## config.mk

```make
export PLATFORM = asap7
export DESIGN_NAME = reg_cmd_seq_flat
export DESIGN_NICKNAME = d
export VERILOG_FILES = /design/src/rtl/reg_cmd_pkg.sv /design/src/rtl/reg_cmd_seq_if.sv /design/src/rtl/reg_cmd_seq.sv /design/src/flat_wrapper.sv
export SDC_FILE = /design/constraint.sdc
export NUM_CORES = 1
export LEC_CHECK = 0
export BUFFER_PORTS_ARGS = -buffer_cell BUFx4_ASAP7_75t_R
export CAP_MARGIN = 25
export CORE_ASPECT_RATIO = 0.5
export CORE_UTILIZATION = 35
export CORNER = TC
export CTS_BUF_LIST = BUFx4_ASAP7_75t_R BUFx8_ASAP7_75t_R
export DETAILED_ROUTE_END_ITERATION = 8
export PLACE_DENSITY = 0.61
export REMOVE_ABC_BUFFERS = 1
export SYNTH_ARGS = -nofsm -noshare
export SYNTH_HDL_FRONTEND = slang
export SYNTH_SLANG_ARGS = --single-unit
```

## constraint.sdc

```tcl
# times in ps, capacitances in fF
create_clock -name clk -period 700 [get_ports clk]
set_input_delay 105 -clock clk [delete_from_list [all_inputs] [get_ports clk]]
set_output_delay 105 -clock clk [all_outputs]
set_load 2 [all_outputs]
```

## src/rtl/reg_cmd_pkg.sv

```systemverilog
// Shared opcode/state encodings and widths for the register command sequencer.
package reg_cmd_pkg;

    localparam int unsigned OP_W   = 2;
    localparam int unsigned DATA_W = 4;
    localparam int unsigned CNT_W  = 4;

    typedef enum logic [OP_W-1:0] {
        OP_NOP   = 2'b00,
        OP_LOAD  = 2'b01,
        OP_INC_N = 2'b10,
        OP_CLEAR = 2'b11
    } cmd_op_e;

    typedef enum logic [1:0] {
        ST_IDLE = 2'b00,
        ST_LOAD = 2'b01,
        ST_INC  = 2'b10,
        ST_DONE = 2'b11
    } state_e;

    typedef struct packed {
        cmd_op_e             op;
        logic [DATA_W-1:0]   data;
    } cmd_t;

endpackage

```

## src/rtl/reg_cmd_seq_if.sv

```systemverilog
// Command handshake plus downstream register strobes of the sequencer.
interface reg_cmd_seq_if;
    import reg_cmd_pkg::*;

    logic              cmd_valid;
    logic              cmd_ready;
    logic [OP_W-1:0]   cmd_op;
    logic [DATA_W-1:0] cmd_data;
    logic              ld;
    logic              inc;
    logic [DATA_W-1:0] in;
    logic              done;

    modport master (
        output cmd_valid, cmd_op, cmd_data,
        input  cmd_ready, ld, inc, in, done
    );

    modport slave (
        input  cmd_valid, cmd_op, cmd_data,
        output cmd_ready, ld, inc, in, done
    );

endinterface

```

## src/rtl/reg_cmd_seq.sv

```systemverilog
// Command sequencer: turns LOAD/CLEAR/INC_N/NOP commands into ld/inc strobes
// for a 4-bit register and signals completion with a one-cycle done pulse.
module reg_cmd_seq
    import reg_cmd_pkg::*;
(
    input  logic         clk,
    input  logic         rst_n,
    reg_cmd_seq_if.slave bus
);

    state_e            r_state;
    logic [CNT_W-1:0]  r_cnt;
    logic [DATA_W-1:0] r_in;
    logic              r_ld;
    logic              r_inc;
    logic              r_done;
    logic              r_ready;
    cmd_op_e           w_op;

    assign w_op = cmd_op_e'(bus.cmd_op);

    // Strobe flops are set on the same edge as the state they belong to,
    // so each is exactly a decode of the registered state.
    always_ff @(posedge clk or negedge rst_n) begin
        if (!rst_n) begin
            r_state <= ST_IDLE;
            r_cnt   <= '0;
            r_in    <= '0;
            r_ld    <= 1'b0;
            r_inc   <= 1'b0;
            r_done  <= 1'b0;
            r_ready <= 1'b1;
        end else begin
            r_ld   <= 1'b0;
            r_inc  <= 1'b0;
            r_done <= 1'b0;
            case (r_state)
                ST_IDLE: begin
                    if (bus.cmd_valid) begin
                        r_ready <= 1'b0;
                        case (w_op)
                            OP_LOAD, OP_CLEAR: begin
                                r_state <= ST_LOAD;
                                r_ld    <= 1'b1;
                                r_in    <= (w_op == OP_LOAD) ? bus.cmd_data : '0;
                            end
                            OP_INC_N: begin
                                if (bus.cmd_data != '0) begin
                                    r_state <= ST_INC;
                                    r_cnt   <= CNT_W'(bus.cmd_data);
                                    r_inc   <= 1'b1;
                                end else begin
                                    r_state <= ST_DONE;
                                    r_done  <= 1'b1;
                                end
                            end
                            default: begin
                                r_state <= ST_DONE;
                                r_done  <= 1'b1;
                            end
                        endcase
                    end
                end
                ST_LOAD: begin
                    r_state <= ST_DONE;
                    r_done  <= 1'b1;
                end
                // Exit at 1 so the counter never decrements through 0.
                ST_INC: begin
                    if (r_cnt == CNT_W'(1)) begin
                        r_state <= ST_DONE;
                        r_done  <= 1'b1;
                    end else begin
                        r_cnt <= r_cnt - CNT_W'(1);
                        r_inc <= 1'b1;
                    end
                end
                ST_DONE: begin
                    r_state <= ST_IDLE;
                    r_ready <= 1'b1;
                end
                default: begin
                    r_state <= ST_IDLE;
                    r_ready <= 1'b1;
                end
            endcase
        end
    end

    assign bus.cmd_ready = r_ready;
    assign bus.ld        = r_ld;
    assign bus.inc       = r_inc;
    assign bus.in        = r_in;
    assign bus.done      = r_done;

endmodule

```

## src/flat_wrapper.sv

```systemverilog
// flat-port wrapper written by rule: the top's interface ports become plain ports
module reg_cmd_seq_flat import reg_cmd_pkg::*;
  (clk, rst_n, bus_cmd_valid, bus_cmd_op, bus_cmd_data, bus_cmd_ready, bus_ld, bus_inc, bus_in, bus_done);
  reg_cmd_seq_if bus_i ();
  input  logic clk;
  input  logic rst_n;
  input wire logic [$bits(bus_i.cmd_valid)-1:0] bus_cmd_valid;
  input wire logic [$bits(bus_i.cmd_op)-1:0] bus_cmd_op;
  input wire logic [$bits(bus_i.cmd_data)-1:0] bus_cmd_data;
  output wire logic [$bits(bus_i.cmd_ready)-1:0] bus_cmd_ready;
  output wire logic [$bits(bus_i.ld)-1:0] bus_ld;
  output wire logic [$bits(bus_i.inc)-1:0] bus_inc;
  output wire logic [$bits(bus_i.in)-1:0] bus_in;
  output wire logic [$bits(bus_i.done)-1:0] bus_done;
  assign bus_i.cmd_valid = bus_cmd_valid;
  assign bus_i.cmd_op = bus_cmd_op;
  assign bus_i.cmd_data = bus_cmd_data;
  assign bus_cmd_ready = bus_i.cmd_ready;
  assign bus_ld = bus_i.ld;
  assign bus_inc = bus_i.inc;
  assign bus_in = bus_i.in;
  assign bus_done = bus_i.done;
  reg_cmd_seq u_core (.clk(clk), .rst_n(rst_n), .bus(bus_i));
endmodule
```

Word level (Yosys, flattened, before mapping)
Cells that the tools add are included.
- ROM bits: 0
- logic and storage cells: 55
- bits in latches: 0
- memory bits (writable): 0
- memories kept: 0
- register bits: 14
- input bits: 9
- output and inout port bits: 8
- magnitude comparators: 0
- shifts and indexed selects: 0
- reduce and logical (&&, ||, !) cells: 9
- multipliers: 0
- equal/unequal tests: 12
- div/mod/pow operators: 0
- add/subtract/negate cells: 1
- bitwise operators: 0
- mux-type cells: 26
- operator list (cell ; number):
    4-bit 2-to-1 mux ; 5
    1-bit 2-to-1 mux ; 12
    2-bit equality test, second input constant ; 4
    2-bit case mux with 4 select lines ; 1
    4-bit case mux with 2 select lines ; 1
    2-bit != test, second input constant ; 3
    1-bit case mux with 2 select lines ; 3
    5-bit AND reduction ; 1
    2-bit by 1-bit equality test with 1-bit output, second input constant ; 2
    4-bit by 1-bit equality test with 1-bit output, second input constant ; 1
    2-bit 2-to-1 mux ; 2
    2-bit by 1-bit != test with 1-bit output, second input constant ; 2
    2-bit case mux with 2 select lines ; 1
    2-bit AND reduction ; 2
    2-bit nonzero test ; 2
    4-bit nonzero test ; 1
    4-bit by 1-bit subtractor with 4-bit output, second input constant ; 1
    1-bit case mux with 3 select lines ; 1
    3-bit AND reduction ; 1
    2-bit zero test ; 1
    2-bit OR reduction ; 1

Depth between registers and ports, before layout
Gate-level depths: netlist of the first run.
- depth in word-level cells: 5
- gate-level depth with buffers: 6
- depth with buffers taken out: 5

Worst setup path before layout of the first run
No wires, ideal clock.
- kind: input -> register
- start: input port bus_cmd_data[3]
- end: register u_core.r_cnt[0]
- data required time: 675.0 ps
- path buffers: 1
- slack: 441.3 ps
- arrival: 233.7 ps
- cell stages on the path: 5
- library setup time: 25.0 ps
- cell sequence: OR4x1 > AND4x2 > AO21x2 > BUFx6f > AOI22x1
- cells in the longest elaborated chain, start to end: 3
- RTL lines (element ; line ; text):
    start: declaration ; flat_wrapper.sv:9 ; input wire logic [$bits(bus_i.cmd_data)-1:0] bus_cmd_data;
    4-bit nonzero test ; reg_cmd_seq.sv:48 ; if (bus.cmd_data != '0) begin
    2-bit by 1-bit != test with 1-bit output (no line) ; - ;
    5-bit AND reduction (no line) ; - ;
    end signal: assignment ; reg_cmd_seq.sv:50 ; r_cnt <= CNT_W'(bus.cmd_data);
    end signal: assignment ; reg_cmd_seq.sv:74 ; r_cnt <= r_cnt - CNT_W'(1);
    end: declaration ; reg_cmd_seq.sv:12 ; logic [CNT_W-1:0] r_cnt;
No other way between the ends.
A chain may end at the register's enable or synchronous reset.

Final worst setup path of the first run
- start: register u_core.r_ready, in the netlist u_core.bus.cmd_ready
- end: output port bus_cmd_ready
- RTL lines (element ; line ; text):
    start: declaration ; reg_cmd_seq.sv:17 ; logic r_ready;
    start signal: assignment ; reg_cmd_seq.sv:32 ; r_ready <= 1'b1;
    start signal: assignment ; reg_cmd_seq.sv:40 ; r_ready <= 1'b0;
    start signal: assignment ; reg_cmd_seq.sv:80 ; r_ready <= 1'b1;
    end: declaration ; flat_wrapper.sv:10 ; output wire logic [$bits(bus_i.cmd_ready)-1:0] bus_cmd_ready;
No word-level cell between the ends.

==> impl_results.md, run 1 <==
- Sequential share of the synthesized area: 0.452
- Crit path max fanout: 3
- Layout cell share with drive strength beyond 1: 0.339
- Post-layout instance count excluding filler cells: 140
- Grt ovf: 0
- CP arrival: 158 ps
- Reg-to-Reg Start: u_core.r_state[1]$_DFFE_PN0P_
- Critical path class: flip-flop to primary output
- Placed cells: 136
- Final hold vios: 0
- Clock latency on the worst-skew pair: 49 ps
- WP data required: 595 ps
- M2 WL: 84 µm
- Routed Wire Length: 195 µm
- Detail Route Antenna Nets: 0
- Drt first pass iters: 2
- Number of remaining DRC errors: 0
- Vias: 774
- Final setup viols: 0
- Gate Count Post-Synth: 82
- Count of different cell masters after synthesis: 23
- Final cycle utilization of the critical path: 0.376
- Die area: 62.1 µm²
- Vias in the first global route: 768
- Dominant synthesized flop cell: DFFASRHQNx1
- CTS Hold Bufs: 0
- Post-Syn Area: 11.7 µm²
- Critical Path Max Stage Delay: 69 ps
- Worst VDD drop: 0.00177 V
- TritonCTS Buffers: 3
- Design area: 14.9 µm²
- M4 WL post-DR: 17 µm
- Clk slew on worst S/H paths: 18 ps
- Synth warn: 1
- Final Skew: 2.11 ps
- Area Overhead vs Synth: 26.7%
- Static Leak: 10.2 nW
- Antenna cell count: 0
- Avg Cell Area, Syn: 0.143 µm²
- Slew margin rel.: 0.730
- R2R Setup Slk: 444 ps
- Worst hold-check path type: input port to asynchronous set/reset pin
- Worst-margin pin slew: 86.5 ps
- Ports: 17
- Placer congestion estimate: 0.516
- Tmin final: 263 ps
- Register-to-Register Path Depth: 4
- Seq cells post-synth: 14
- Total of max-cap violations: 0
- Fill count: 172
- Final layout net count: 122
- Hold_ws: 56.0 ps
- CP endpoint kind: primary output
- Setup Fix Bufs, Post-CTS: 0
- Power density over the cells: 9140 nW/µm²
- RSZ-0062 raised after global routing: no
- Core Box Area: 30.8 µm²
- Final-report max-slew violation count: 0
- Starting density of the core: 0.381
- H-tree Lvls: 1
- Post_cts resized: 0
- Clock root buffer master: BUFx4
- Worst Setup Slack, final: 437 ps
- Port Buf Inserts: 16
- Die Y-Extent: 6.10 µm
- Reg-to-Reg End: u_core.r_cnt[2]$_DFFE_PN0P_
- Crit start category: flip-flop
- Post-DP Area: 14.4 µm²
- M3 WL: 78 µm
- Max frequency: 3.80 GHz
- CTS tree: built
- Die X-Extent: 10.2 µm
- CTS Sinks: 14
- DRT iter0 DRCs: 13
- Wirelength per Cell: 1.39 µm
- Asr flop ratio synth: 1.00
- Rows: 14
- Total GRT Usage: 0.0434
- Maximum root-to-sink buffer count: 2
- DR vias/cell: 5.53
- Crit path max-delay cell type: DFFASRHQNx1
- Cell Chain, Critical Path: INVx1 -> BUFx4
- First-pass GRT wire length: 323 µm
- Hpwl dp: 158 µm
- Outcome: finished, final reports clean
- Setup TNS: 0 ps
- Dpl ws: 414 ps
- Largest net degree at the start of global routing: 15
==> per-stage QoR <==
stage / power (mW) / util
after global routing: 0.142 / 0.482
after floorplan: 0.101 / -
after detailed placement: 0.117 / 0.467
final: 0.136 / 0.482
after CTS: 0.137 / 0.482
after global placement: 0.117 / 0.467
==> flip-flops by register name (all words and copies together), names as in the netlist <==
signal and cells:
u_core.bus.done 1, u_core.bus.ld 1, u_core.r_state 2, u_core.bus.inc 1, u_core.bus.cmd_ready 1, u_core.r_cnt 4, u_core.bus.in 4
==> cell usage in the layout (no fill, tap or decap) <==
master / n
AO21x2: 3
AND2x4: 1
AND4x2: 1
OR4x2: 1
OAI21x1: 1
XNOR2x2: 3
AND3x1: 5
AND3x4: 1
AOI21x1: 5
AOI22x1: 2
NAND2x1: 4
DFFASRHQNx1: 14
INVx2: 1
BUFx4: 19
OR4x1: 1
OA21x2: 4
AND2x2: 2
BUFx8: 1
AOI211x1: 3
OA211x2: 1
AO21x1: 9
TIEHIx1: 14
INVx1: 16
==> area by class of cell <==
cell class	instances	area (µm²)	area share
Tap cell	28	0.816	0.0549
Inverter	17	0.758	0.0510
Clock buffer	4	0.481	0.0324
Sequential cell	14	5.31	0.357
Timing Repair Buffer	16	1.63	0.110
Multi-Input combinational cell	47	5.26	0.354
Tie cell	14	0.612	0.0412
==> logic make-up after synthesis <==
kind of cell / after synthesis / synth area share
AO/OA/AOI/OAI: 28 / 0.267
XOR/XNOR: 3 / 0.0410
buffers and inverters: 20 / 0.0957
flip-flops: 14 / 0.452
other: 1 / 0.00373
AND/OR/NAND/NOR: 16 / 0.140
==> how the worst max path moves through the flow <==
stage | from | to | slack [ps]
2_1_floorplan | bus_cmd_data[3] | u_core.r_cnt[0]$_DFFE_PN0P_ | 447
6_report | u_core.bus.cmd_ready$_DFFE_PN1P_ | bus_cmd_ready | 437
4_1_cts | u_core.bus.cmd_ready$_DFFE_PN1P_ | bus_cmd_ready | 436
3_5_place_dp | bus_cmd_data[0] | u_core.r_cnt[0]$_DFFE_PN0P_ | 414
3_3_place_gp | bus_cmd_data[0] | u_core.r_cnt[0]$_DFFE_PN0P_ | 416
5_1_grt | u_core.bus.cmd_ready$_DFFE_PN1P_ | bus_cmd_ready | 434
==> synthesized netlist by cell type (all sizes together) (3+ instances only) <==
library cell,instances,area share
AOI21,5,0.050
AND3,6,0.055
AOI211,3,0.045
NAND2,4,0.030
XNOR2,3,0.041
INV,17,0.065
DFFASRHQN,14,0.45
OA21,4,0.035
BUF,3,0.031
AO21,12,0.093
AND2,3,0.027
==> metal layers <==
layer,vias to the layer above,track usage,part of all wire
M1,316,-,-
M2,405,0.0990,0.43
M5,0,0.0260,0.072
M4,15,0.0214,0.087
M7,-,0,0
M3,38,0.0697,0.40
M6,0,0,0
==> power breakdown <==
group	switching [mW]	total, mW	internal (mW)
Combinational	0.0312	0.0681	0.0368
Sequential	0.0111	0.0480	0.0369
Clock	0.00746	0.0199	0.0125
==> critical path, delay by kind of cell, from the launching register on <==
| family | cells | cell delay [ps] |
|---|---|---|
| flops | 1 | 69 |
| buf+inv | 2 | 40 |
Power figures use the tool's default switching activity.
==> run 2: changes to the inputs <==
==> constraint.sdc (replaced) <==
# times in ps, capacitances in fF
create_clock -name clk -period 255 [get_ports clk]
set_input_delay 38.25 -clock clk [delete_from_list [all_inputs] [get_ports clk]]
set_output_delay 38.25 -clock clk [all_outputs]
set_load 2 [all_outputs]
==> impl_results.md, run 2 (synthesis results as in run 1) <==
- H-tree Lvls: 1 (unchanged)
- First-pass GRT wire length: 340 µm (+5.3%)
- Starting density of the core: 0.381 (unchanged)
- Slew margin rel.: 0.860 (+0.131)
- Routed Wire Length: 203 µm (+4.1%)
- Most frequent cells in the layout: BUFx4, INVx1, DFFASRHQNx1, TIEHIx1, AO21x1
- Drt first pass iters: 3 (+1)
- DRT iter0 DRCs: 22 (+9)
- Clock root buffer master: BUFx4
- Setup Fix Bufs, Post-CTS: 0 (unchanged)
- Max frequency: 4.53 GHz
- Clk slew on worst S/H paths: 18 ps (about the same)
- Largest net degree at the start of global routing: 15 (unchanged)
- WP data required: 288 ps (-307 ps)
- Final-report max-slew violation count: 0 (unchanged)
- Core Box Area: 30.8 µm² (unchanged)
- Hpwl dp: 166 µm (+4.9%)
- Vias in the first global route: 757 (-1.4%)
- Setup TNS: 0 ps (unchanged)
- Outcome: finished, final reports clean
- Critical path class: flip-flop to flip-flop
- Static Leak: 10.7 nW (+5.3%)
- Clock latency on the worst-skew pair: 50 ps (about the same)
- CP arrival: 254 ps (+96 ps)
- Maximum root-to-sink buffer count: 2 (unchanged)
- Final cycle utilization of the critical path: 0.866
- Rows: 14 (unchanged)
- Total of max-cap violations: 0 (unchanged)
- Final hold vios: 0 (unchanged)
- Register-to-Register Path Depth: 4 (unchanged)
- Total GRT Usage: 0.0466 (+0.00325)
- CTS tree: built
- TritonCTS Buffers: 3 (unchanged)
- Tmin final: 221 ps
- Leading cell type in the layout, fill and taps excluded: BUFx4
- Port Buf Inserts: 16 (unchanged)
- Worst-margin pin slew: 44.7 ps (-41.9 ps)
- Number of remaining DRC errors: 0 (unchanged)
- Worst VDD drop: 0.00450 V (+150%)
- Worst hold-check path type: input port to asynchronous set/reset pin
- Antenna cell count: 0 (unchanged)
- Post-layout instance count excluding filler cells: 145 (+3.6%)
- CTS Sinks: 14 (unchanged)
- DR vias/cell: 5.52 (about the same)
- Power density over the cells: 25300 nW/µm² (+180%)
- Placed cells: 140 (+2.9%)
- CP endpoint kind: flip-flop
- Die X-Extent: 10.2 µm (unchanged)
- RSZ-0062 raised after global routing: no
- Final setup viols: 0 (unchanged)
- Placer congestion estimate: 0.502 (-2.8%)
- Die Y-Extent: 6.10 µm (unchanged)
- Vias: 801 (+3.5%)
- Final Skew: 2.19 ps (+0.0867 ps)
- Layout cell share with drive strength beyond 1: 0.368 (+0.0282)
- Final layout net count: 127 (+4.1%)
- Fill count: 166 (-3.5%)
- Area Overhead vs Synth: 30.3%
- Die area: 62.1 µm² (unchanged)
- Crit path max fanout: 5 (+2)
- Grt ovf: 0 (unchanged)
- Crit start category: flip-flop
- Ports: 17 (unchanged)
- Detail Route Antenna Nets: 0 (unchanged)
- Wirelength per Cell: 1.40 µm (+0.51%)
-- run 2: final timing paths --
path	slack [ps]	startpoint	end
setup reg to reg	34	u_core.r_state[1]$_DFFE_PN0P_	u_core.r_cnt[3]$_DFFE_PN0P_
hold / removal	4	rst_n	u_core.r_state[0]$_DFFE_PN0P_
setup / recovery	34	u_core.r_state[1]$_DFFE_PN0P_	u_core.r_cnt[3]$_DFFE_PN0P_
hold reg to reg	61	u_core.bus.cmd_ready$_DFFE_PN1P_	u_core.bus.cmd_ready$_DFFE_PN1P_
min in group clk	21	bus_cmd_data[0]	u_core.r_cnt[0]$_DFFE_PN0P_
max in group asynchronous	221	rst_n	u_core.bus.cmd_ready$_DFFE_PN1P_
-- run 2: area by class of cell --
| class | count | area, µm² | area share |
|---|---|---|---|
| inverters | 17 | 0.758 | 0.0496 |
| multi-input cells | 47 | 5.26 | 0.344 |
| repair buffers | 21 | 2.06 | 0.134 |
| clock buffers | 4 | 0.481 | 0.0315 |
| tie cells | 14 | 0.612 | 0.0400 |
| well taps | 28 | 0.816 | 0.0534 |
| flip-flops and latches | 14 | 5.31 | 0.347 |
-- run 2: what timing repair did --
action / 4_1_cts / 5_1_grt
resized for setup: 0 / 0
endpoints found under the hold margin: 14 / 0
hold buffers: 1 / 0
-- run 2: metrics by stage --
step | utilization | area [µm²] | setup slack, ps | hold WS (ps) | total power, mW
after detailed placement | 0.478 | 14.7 | 31.9 | 45.5 | 0.335
final | 0.496 | 15.3 | 34.2 | 4.32 | 0.386
after floorplan | - | 11.9 | 16.9 | 11.6 | 0.276
after global placement | 0.478 | 14.7 | 36.9 | 45.1 | 0.333
after global routing | 0.496 | 15.3 | 30.0 | 2.89 | 0.405
after CTS | 0.496 | 15.3 | 33.3 | 3.24 | 0.390
-- run 2: power by group --
part           leakage, nW  internal, mW  switching [mW]  total, mW
sequential            2.34         0.101          0.0171      0.118
combinational         7.78         0.111           0.102      0.213
clock                0.597        0.0342          0.0212     0.0554
total                 10.7         0.247           0.140      0.386
-- run 2: critical path, stage by stage, from the launching register on --
cell	delay [ps]
DFFASRHQNx1	67
AND3x4	34
AND4x2	48
AO21x2	31
AO21x2	23
-- run 2: layer usage --
layer,GRT usage,share of wire,wire (µm)
M2,0.107,0.44,90
M3,0.0741,0.41,83
M4,0.0247,0.079,16
M5,0.0260,0.064,13
M6,0,0,0
M7,0,0,0
==> run 3: changes to the inputs <==
--- a/config.mk
+++ b/config.mk
@@ -12,7 +12,8 @@
 export CORNER = TC
 export CTS_BUF_LIST = BUFx4_ASAP7_75t_R BUFx8_ASAP7_75t_R
 export DETAILED_ROUTE_END_ITERATION = 8
-export PLACE_DENSITY = 0.61
+export HOLD_SLACK_MARGIN = 15.0
+export PLACE_DENSITY = 0.53
 export REMOVE_ABC_BUFFERS = 1
 export SYNTH_ARGS = -nofsm -noshare
 export SYNTH_HDL_FRONTEND = slang
==> impl_results.md, run 3 (synthesis results as in run 1) <==
- Outcome: finished, final reports clean
- Drt first pass iters: 3 (unchanged)
- Critical Path Max Stage Delay: 68 ps (+2 ps)
- H-tree Lvls: 1 (unchanged)
- Util after Layout: 0.496 (about the same)
- Slew margin rel.: 0.798 (-0.0621)
- Crit path max-delay cell type: DFFASRHQNx1
- Detail Route Antenna Nets: 0 (unchanged)
- CTS tree: built
- CP bufs+invs: 0 (unchanged)
- Most frequent cells in the layout: BUFx4, INVx1, DFFASRHQNx1, TIEHIx1, AO21x1
- Final hold vios: 0 (unchanged)
- DRT iter0 DRCs: 12 (-45%)
- Total of max-cap violations: 0 (unchanged)
- Die area: 62.1 µm² (unchanged)
- Layout cell share with drive strength beyond 1: 0.368 (unchanged)
- M2 WL: 93 µm (+3.3%)
- RSZ-0062 raised after global routing: no
- Clock root buffer master: BUFx4
- Cell Chain, Critical Path: AND3x4 -> AND4x2 -> AO21x2 -> AO21x2
- Die Y-Extent: 6.10 µm (unchanged)
- Die X-Extent: 10.2 µm (unchanged)
- Core Box Area: 30.8 µm² (unchanged)
- First-pass GRT wire length: 349 µm (+2.6%)
- Setup TNS: 0 ps (unchanged)
- Max frequency: 4.45 GHz (-1.7%)
- Critical path class: flip-flop to flip-flop
- Clk slew on worst S/H paths: 19 ps (about the same)
- Grt ovf: 0 (unchanged)
- Final Skew: 2.36 ps (+0.164 ps)
- Multi-input logic area: 5.26 µm² (unchanged)
- Post-layout instance count excluding filler cells: 145 (unchanged)
- Vias: 835 (+4.2%)
- TritonCTS Buffers: 3 (unchanged)
- Fill count: 163 (-1.8%)
- CP most frequent cell: AO21x2
- M3 WL: 95 µm (+14%)
- WP data required: 287 ps (about the same)
- CTS Sinks: 14 (unchanged)
- Dpl ws: 30.2 ps (-1.76 ps)
- CP delay by family, top: simple AND/OR/NAND/NOR gates
- CP arrival: 257 ps (+3 ps)
- CP endpoint kind: flip-flop
- Largest net degree at the start of global routing: 15 (unchanged)
- M4 WL post-DR: 20 µm (+25%)
- Worst VDD drop: 0.00476 V (+5.8%)
- Worst Setup Slack, final: 30.5 ps (-3.71 ps)
- Placer congestion estimate: 0.575 (+15%)
- Clock latency on the worst-skew pair: 50 ps (about the same)
- Vias in the first global route: 779 (+2.9%)
- Ports: 17 (unchanged)
- Maximum root-to-sink buffer count: 2 (unchanged)
- Wirelength per Cell: 1.54 µm (+10%)
- Final setup viols: 0 (unchanged)
- Routed Wire Length: 224 µm (+10%)
- Final cycle utilization of the critical path: 0.880 (+0.0146)
- Hpwl dp: 188 µm (+13%)
- Static Leak: 10.7 nW (-0.47%)
- Rows: 14 (unchanged)
- Total GRT Usage: 0.0489 (+0.00233)
- Final-report max-slew violation count: 0 (unchanged)
- Tmin final: 225 ps (+3.71 ps)
- Area Overhead vs Synth: 30.2% (about the same)
- Worst hold-check path type: input port to flip-flop
- Placed cells: 139 (-0.71%)
- Crit start category: flip-flop
- Number of remaining DRC errors: 0 (unchanged)
- Final layout net count: 127 (unchanged)
- Crit path max fanout: 5 (unchanged)
- Power density over the cells: 25400 nW/µm² (+0.48%)
- Storage cell area: 5.31 µm² (unchanged)
- Worst-margin pin slew: 64.5 ps (+19.9 ps)
- Total power: 0.388 mW (+0.38%)
- Starting density of the core: 0.381 (unchanged)
- Leading cell type in the layout, fill and taps excluded: BUFx4
- Port Buf Inserts: 16 (unchanged)
- Antenna cell count: 0 (unchanged)
- Post_cts resized: 0 (unchanged)
- DR vias/cell: 5.76 (+4.2%)
run 3: cell count changes in the layout (fill, tap and decap cells not counted):
cell,change
BUFx2,+1
BUFx3,-1
run 3: repair_timing:
| item | CTS | global route |
|---|---|---|
| hold endpoints to repair | 14 | 0 |
| setup buffers | 0 | 0 |
| hold buffers | 2 | 0 |
run 3: final cells by class:
type,instances,share of cell area
Clock buffer,4,0.0315
Inverter,17,0.0496
Multi-Input combinational cell,47,0.344
Sequential cell,14,0.347
Tap cell,28,0.0534
Tie cell,14,0.0401
Timing Repair Buffer,21,0.134
run 3: worst paths after layout:
| kind | slack, ps | to | cells past startpoint | start |
|---|---|---|---|---|
| max | 30 | u_core.r_cnt[3]$_DFFE_PN0P_ | 4 | u_core.r_state[1]$_DFFE_PN0P_ |
| min | 21 | u_core.r_cnt[0]$_DFFE_PN0P_ | 3 | bus_cmd_data[0] |
| max reg2reg | 30 | u_core.r_cnt[3]$_DFFE_PN0P_ | 4 | u_core.r_state[1]$_DFFE_PN0P_ |
| min reg2reg | 62 | u_core.bus.cmd_ready$_DFFE_PN1P_ | 1 | u_core.bus.cmd_ready$_DFFE_PN1P_ |
| max in group asynchronous | 189 | u_core.bus.cmd_ready$_DFFE_PN1P_ | 3 | rst_n |
| min in group asynchronous | 27 | u_core.r_state[0]$_DFFE_PN0P_ | 3 | rst_n |
run 3: worst register-to-register path: stages, from the launching register on:
cell         delay [ps]
DFFASRHQNx1          68
AND3x4               35
AND4x2               48
AO21x2               32
AO21x2               24
run 3: power breakdown:
part           internal [mW]  switching [mW]  leakage, nW  total, mW
registers              0.101          0.0190         2.34      0.120
clock network         0.0342          0.0210        0.597     0.0552
logic                  0.109           0.103         7.73      0.212
total                  0.244           0.143         10.7      0.388
run 3: metrics by stage:
stage               hold WS (ps)  instance area [µm²]
finish                      20.7                 15.3
global route                20.4                 15.3
CTS                         20.5                 15.3
detailed placement          45.4                 14.7
global placement            44.8                 14.7
floorplan                   11.6                 11.9
run 3: metal layers:
metal | track usage | share of wire | vias up
M1 | - | - | 326
M2 | 0.109 | 0.42 | 452
M3 | 0.0784 | 0.42 | 41
M4 | 0.0281 | 0.089 | 16
M5 | 0.0290 | 0.067 | 0
M6 | 0 | 0 | 0
M7 | 0 | 0 | -
